File: config.mk
export PLATFORM = ihp-sg13g2
export DESIGN_NAME = cabin_sign_sequencer
export DESIGN_NICKNAME = d
export VERILOG_FILES = /design/src/rtl/cabin_sign_sequencer.sv
export SDC_FILE = /design/constraint.sdc
export NUM_CORES = 1
export LEC_CHECK = 0
export ABC_AREA = 1
export BUFFER_PORTS_ARGS = -buffer_cell sg13g2_buf_2
export CAP_MARGIN = 15
export CORE_MARGIN = 20
export CORE_UTILIZATION = 30
export CTS_BUF_LIST = sg13g2_buf_4 sg13g2_buf_8
export CTS_CLUSTER_SIZE = 7
export DETAILED_ROUTE_END_ITERATION = 7
export HOLD_SLACK_MARGIN = 0.15
export SLEW_MARGIN = 10
export SYNTH_ARGS = -nofsm -noshare
export SYNTH_HDL_FRONTEND = slang
export SYNTH_SLANG_ARGS = --single-unit
File: constraint.sdc
create_clock -name clk -period 1.6 [get_ports clk]
set_clock_uncertainty 0.1 [all_clocks]
set_input_delay 0.08 -clock clk [delete_from_list [all_inputs] [get_ports clk]]
set_output_delay 0.08 -clock clk [all_outputs]
set_load 0.01 [all_outputs]
File: src/rtl/cabin_sign_sequencer.sv
// Cabin sign/lighting sequencer: applies command pulses, drives chime, lockout.
// Ports: clk, reset (sync, active-high), seatbelt_pulse, lighting_pulse,
//   emergency -> allow_cmds, seatbelt_sign, light_mode[1:0], chime, busy.
// Optional macro LIGHT_CHIME_EN: lighting commands also sound the chime.
module cabin_sign_sequencer #(
    parameter int CHIME_CYCLES   = 8,
    parameter int LOCKOUT_CYCLES = 16,
    parameter int CNT_W          = 8
) (
    input  logic       clk,
    input  logic       reset,
    input  logic       seatbelt_pulse,
    input  logic       lighting_pulse,
    input  logic       emergency,
    output logic       allow_cmds,
    output logic       seatbelt_sign,
    output logic [1:0] light_mode,
    output logic       chime,
    output logic       busy
);

    typedef enum logic [1:0] {
        IDLE    = 2'd0,
        CHIME   = 2'd1,
        LOCKOUT = 2'd2,
        EMERG   = 2'd3
    } state_t;

    localparam logic [CNT_W-1:0] CHIME_LOAD = CNT_W'(CHIME_CYCLES - 1);
    localparam logic [CNT_W-1:0] LOCK_LOAD  = CNT_W'(LOCKOUT_CYCLES - 1);

    state_t           state_q, state_d;
    logic [CNT_W-1:0] cnt_q, cnt_d;
    logic             sign_q, sign_d;
    logic [1:0]       light_q, light_d;
    logic             chime_q, chime_d;
    logic             busy_q, busy_d;

    always_ff @(posedge clk) begin
        if (reset) begin
            state_q <= IDLE;
            cnt_q   <= '0;
            sign_q  <= 1'b0;
            light_q <= 2'b00;
            chime_q <= 1'b0;
            busy_q  <= 1'b0;
        end else begin
            state_q <= state_d;
            cnt_q   <= cnt_d;
            sign_q  <= sign_d;
            light_q <= light_d;
            chime_q <= chime_d;
            busy_q  <= busy_d;
        end
    end

    always_comb begin
        state_d = state_q;
        cnt_d   = cnt_q;
        sign_d  = sign_q;
        light_d = light_q;
        chime_d = chime_q;
        if (emergency) begin
            // Override wins over every transition and any same-cycle pulse.
            state_d = EMERG;
            cnt_d   = '0;
            sign_d  = 1'b1;
            light_d = 2'b10;
            chime_d = 1'b0;
        end else begin
            unique case (state_q)
                IDLE: begin
                    if (seatbelt_pulse) begin
                        sign_d  = ~sign_q;
                        if (lighting_pulse)
                            light_d = light_q + 2'd1;
                        state_d = CHIME;
                        cnt_d   = CHIME_LOAD;
                        chime_d = 1'b1;
                    end else if (lighting_pulse) begin
                        light_d = light_q + 2'd1;
`ifdef LIGHT_CHIME_EN
                        state_d = CHIME;
                        cnt_d   = CHIME_LOAD;
                        chime_d = 1'b1;
`else
                        state_d = LOCKOUT;
                        cnt_d   = LOCK_LOAD;
`endif
                    end
                end
                CHIME: begin
                    chime_d = 1'b1;
                    if (cnt_q == '0) begin
                        chime_d = 1'b0;
                        state_d = LOCKOUT;
                        cnt_d   = LOCK_LOAD;
                    end else begin
                        cnt_d = cnt_q - 1'b1;
                    end
                end
                LOCKOUT: begin
                    if (cnt_q == '0)
                        state_d = IDLE;
                    else
                        cnt_d = cnt_q - 1'b1;
                end
                EMERG: begin
                    // Emergency has dropped: hold sign/light, cool down.
                    state_d = LOCKOUT;
                    cnt_d   = LOCK_LOAD;
                end
                default: begin
                    state_d = IDLE;
                    cnt_d   = '0;
                end
            endcase
        end
        busy_d = (state_d != IDLE);
    end

    assign allow_cmds    = (state_q == IDLE) && !emergency && !reset;
    assign seatbelt_sign = sign_q;
    assign light_mode    = light_q;
    assign chime         = chime_q;
    assign busy          = busy_q;

endmodule

# After elaboration in Yosys (flattened, before gate mapping)
# Index checks and enable logic that the tools add are counted.
# Widths: inputs -> output; s select.
# word_totals
regBits,15
in_bits,5
out_inout_bits,6
word_cells,52
# op_classes
addsub,2
eq_ne,6
mux,20
bitwise,1
reduce_logical,16
# op_table
cell,n
$mux 8,4
$pmux 8 s4,1
$mux 2,8
$reduce_bool 2->1,5
$logic_not 8->1,1
$pmux 2 s4,1
$reduce_and 2->1,4
$sub 8x1->8 const B,1
$mux 1,5
$eq 2x2->1 const B,2
$ne 2x2->1 const B,2
$ne 3x3->1 const B,1
$add 2x1->2 const B,1
$eq 2x1->1 const B,1
$logic_and 1x1->1,2
$logic_not 1->1,2
$logic_not 2->1,1
$pmux 1 s2,1
$reduce_or 2->1,1
$not 1->1,1

# Logic depth before layout (Yosys ltp)
# depth
word_depth,5
mapped_depth,10
mapped_depth_nobuf,10

# Worst setup path after synthesis
# OpenSTA, ideal clock, no wires.
# synth_path
path_type,reg2reg
startpoint,register cnt_q[0]
endpoint,register cnt_q[6]
setup_time_ns,0.122
arrival_ns,1.020
t_required_ns,1.378
setup_slack_ns,0.359
stages_incl_launch_ff,10
n_path_buf,0
period_less_slack_ns,1.241
cell_sequence,dfrbpq_1 > nor2_2 > nand4_1 > nor3_2 > nand3_1 > nand2_2 > inv_4 > nor2_1 > nor2_1 > nor2_1
# synth_via
elab_chain_cells,3
elab_cells_between_ends,7
cone_classes,1 x add/sub; 1 x eq/ne; 3 x mux; 2 x reduce/logical
# synth_rtl
element,line,source
from (decl),33,"logic [CNT_W-1:0] cnt_q, cnt_d;"
from (signal assigned),49,cnt_q <= cnt_d;
$sub 8x1->8 or $logic_not 8->1 (tied branches),--,
"$mux 8, or another cell as far along",103,if (cnt_q == '0)
$pmux 8 s4 or $reduce_and 2->1 (tied branches),--,
# Parallel ways exist; a longest one is shown, timed or not. The select of a mux whose other input is x is not followed.
# A chain may end at the register's enable or synchronous reset.

# Worst setup path in the final report
# Same ends and word-level chain as after synthesis.

==> impl_metrics.env <==
export IMPL_maxCapViolCount=0
export IMPL_crit_required_ns=1.56
export IMPL_endpoint_kind="flip-flop"
export IMPL_post_place_cells=138
export IMPL_ys_ff_latch=15
export IMPL_critPathLaunchType="flip-flop"
export IMPL_power_switching_w=0.000194
export IMPL_seq_power_share=0.597
export IMPL_internal_power_w=0.000738
export IMPL_fin_ws_ns=0.226
export IMPL_syn_area_per_cell_um2=13.6
export IMPL_yosys_warnings=1
export IMPL_synth_most_common_cell="nand2_1"
export IMPL_worstMarginPinSlew_ns=0.229
export IMPL_taps=0
export IMPL_hold_depth=1
export IMPL_grt_pass1_wl_um=4410
export IMPL_core_um2=4870
export IMPL_portBuffers=10
export IMPL_path_cells="nor2_2, nand4_1, nor3_2, nand3_1, buf_4, nand2_2, inv_4, nor2_1, nor2_1, nor2_1"
export IMPL_yosys_area_top_type="dfrbpq_1"
export IMPL_die_x_um=112
export IMPL_grt_start_max_net_pins=9
export IMPL_grt_usage=0.0324
export IMPL_final_max_slew_violation_count=0
export IMPL_cp_arrival_ns=1.33
export IMPL_slew_headroom=0.909
export IMPL_p_leak_nw=189
export IMPL_p_per_area_nw_per_um2=480
export IMPL_finalPower_w=0.000932
export IMPL_finalHoldViolCount=0
export IMPL_rr_worst_depth=10
export IMPL_dp_hpwl_um=2010
export IMPL_critPathMaxStageDelay_ns=0.21
export IMPL_diodes=0
export IMPL_vias_per_cell=4.90
export IMPL_final_util=0.399
export IMPL_pre_cts_ws_ns=0.166
export IMPL_drc=0
export IMPL_yosysSeqAreaShare=0.473
export IMPL_initial_core_util=0.319
export IMPL_critical_path_class="reg2reg"
export IMPL_clkSinkCount=15
export IMPL_std_cell_rows=18
export IMPL_fmax_ghz=0.728
export IMPL_finalSetupViolCount=0
export IMPL_fin_nets=158
export IMPL_gp_congestion=0.506
export IMPL_synth_flop_cell="dfrbpq_1"
export IMPL_drive_above_1_share=0.132
export IMPL_tritoncts="done"
export IMPL_ir_drop_uv=3340
export IMPL_swShare=0.208
export IMPL_netlist_area_leader_share=0.473
export IMPL_hp_class="reg2reg"
export IMPL_fp_dieArea_um2=12500
export IMPL_clock_latency_ns=0.18
export IMPL_fp_dieH_um=112
export IMPL_area_growth_pct=25.1
export IMPL_drv_fanout=0
export IMPL_power_share_clock=0.219
export IMPL_netlist_area_um2=1550
export IMPL_syn_inst=114
export IMPL_clock_path_buffers=2
export IMPL_status="finished clean"
export IMPL_grt_setup_unrepaired="no"
export IMPL_grt_pass1_vias=817
export IMPL_crit_start="cnt_q[0]$_SDFFE_PP0P_"
export IMPL_antenna_left=0
export IMPL_routedWlPerCell_um=16.9
export IMPL_final_cells=152
export IMPL_synth_cell_type_count=21
export IMPL_fin_crit_sh=0.859
export IMPL_finalCriticalPeriod_ns=1.37
export IMPL_num_vias=745
export IMPL_antenna_found_initial=0
export IMPL_drtIter0Drc=15
export IMPL_cp_slowest_cell="nand4_1"
export IMPL_wl_um=2580
export IMPL_cts_buffers=5
export IMPL_combPwrFrac=0.184
export IMPL_cp_common_cell="nor2_1"
export IMPL_clk_transition_reported_paths_ns=0.04
export IMPL_drtPass1Iterations=3
export IMPL_htreeDepth=2
export IMPL_synthTopCellsByCount="nand2_1 (19), nor2_1 (18), dfrbpq_1 (15), inv_1 (15), a21oi_1 (10)"
export IMPL_cts_resized=0
export IMPL_path_max_fanout=5
export IMPL_clockRootBuffer="buf_4"
export IMPL_num_fill_cells=322
export IMPL_finalSetupTns_ns=0
export IMPL_yosys_top_cells_area="dfrbpq_1 (47%), nand2_1 (8.9%), nor2_1 (8.4%)"
export IMPL_rr_startpoint="cnt_q[0]$_SDFFE_PP0P_"
export IMPL_grt_overflow=0
export IMPL_min_from="light_mode[0]$_SDFFE_PP0P_"
export IMPL_io_pins=11
## state kept, by name, summed over array words and instances, names as in the netlist
name / count
light_mode: 2
busy: 1
seatbelt_sign: 1
cnt_q: 8
state_q: 2
chime: 1
## timing repair
item | 4_1_cts | 5_1_grt
endpoints found under the setup margin | 0 | 3
hold endpoints to repair | 9 | 0
hold buffers | 6 | 0
setup buffers | 0 | 2
## path summary, 6_finish.rpt
check                                    end  slack [ns]
hold / removal    light_mode[0]$_SDFFE_PP0P_        0.20
setup reg to reg       cnt_q[6]$_SDFFE_PP0P_        0.23
setup / recovery       cnt_q[6]$_SDFFE_PP0P_        0.23
hold reg to reg   light_mode[0]$_SDFFE_PP0P_        0.20
## through the flow
stage	area, µm²	hold WS, ns
5_1_grt	1940	0.225
6_report	1940	0.204
3_3_place_gp	1750	0.141
3_5_place_dp	1750	0.142
2_1_floorplan	1650	0.0327
4_1_cts	1920	0.206
## placed cells by master (no fill, tap or decap)
cell	netlist	layout
tiehi	1	15
nor2_2	1	1
a21o_1	1	1
buf_1	0	1
inv_4	1	1
nand4_1	1	1
nor3_2	1	1
nor2b_1	8	8
inv_1	15	16
nand2_2	1	1
a21oi_1	10	10
dfrbpq_1	15	15
dlygate4sd3_1	0	6
xnor2_1	3	3
nand3_1	7	7
and2_1	2	2
buf_2	0	10
nand3b_1	1	1
o21ai_1	3	3
nand2_1	19	19
xor2_1	1	1
nand2b_1	2	2
nor3_1	3	3
nor2_1	18	18
buf_4	0	6
## critical path, delay by kind of cell, from the launching register on
family,cells,cell delay [ns]
simple gates,8,0.79
buf+inv,2,0.16
flops,1,0.20
## power by group through the flow
stage / Combinational [W] / Clock (W) / Sequential [W]
6_report: 0.000172 / 0.000204 / 0.000556
5_1_grt: 0.000197 / 0.000230 / 0.000558
4_1_cts: 0.000169 / 0.000213 / 0.000556
3_5_place_dp: 0.000158 / 0 / 0.000561
3_3_place_gp: 0.000156 / 0 / 0.000561
2_1_floorplan: 0.000120 / 0 / 0.000560
## metal layers
metal,GRT usage,vias up,routed length [µm]
Metal5,0,-,0
Metal4,0,0,3
Metal3,0.0527,2,1130
Metal2,0.0804,306,1440
Metal1,-,437,-
## layout make-up
cell class,instances,area [µm²],share of cell area
multi-input combinational,82,719,0.370
clock inverter,1,5.44,0.00280
tie,15,109,0.0560
inverter,16,92.5,0.0476
clock buffer,5,72.6,0.0373
sequential,15,735,0.378
timing repair buffer,18,210,0.108
## cell families after synthesis
group           synth area share
simple gates               0.341
other cells              0.00467
xor+xnor                  0.0374
compound gates            0.0841
buf+inv                   0.0596
flops                      0.473
No activity file was read; power rests on OpenSTA's default activity.
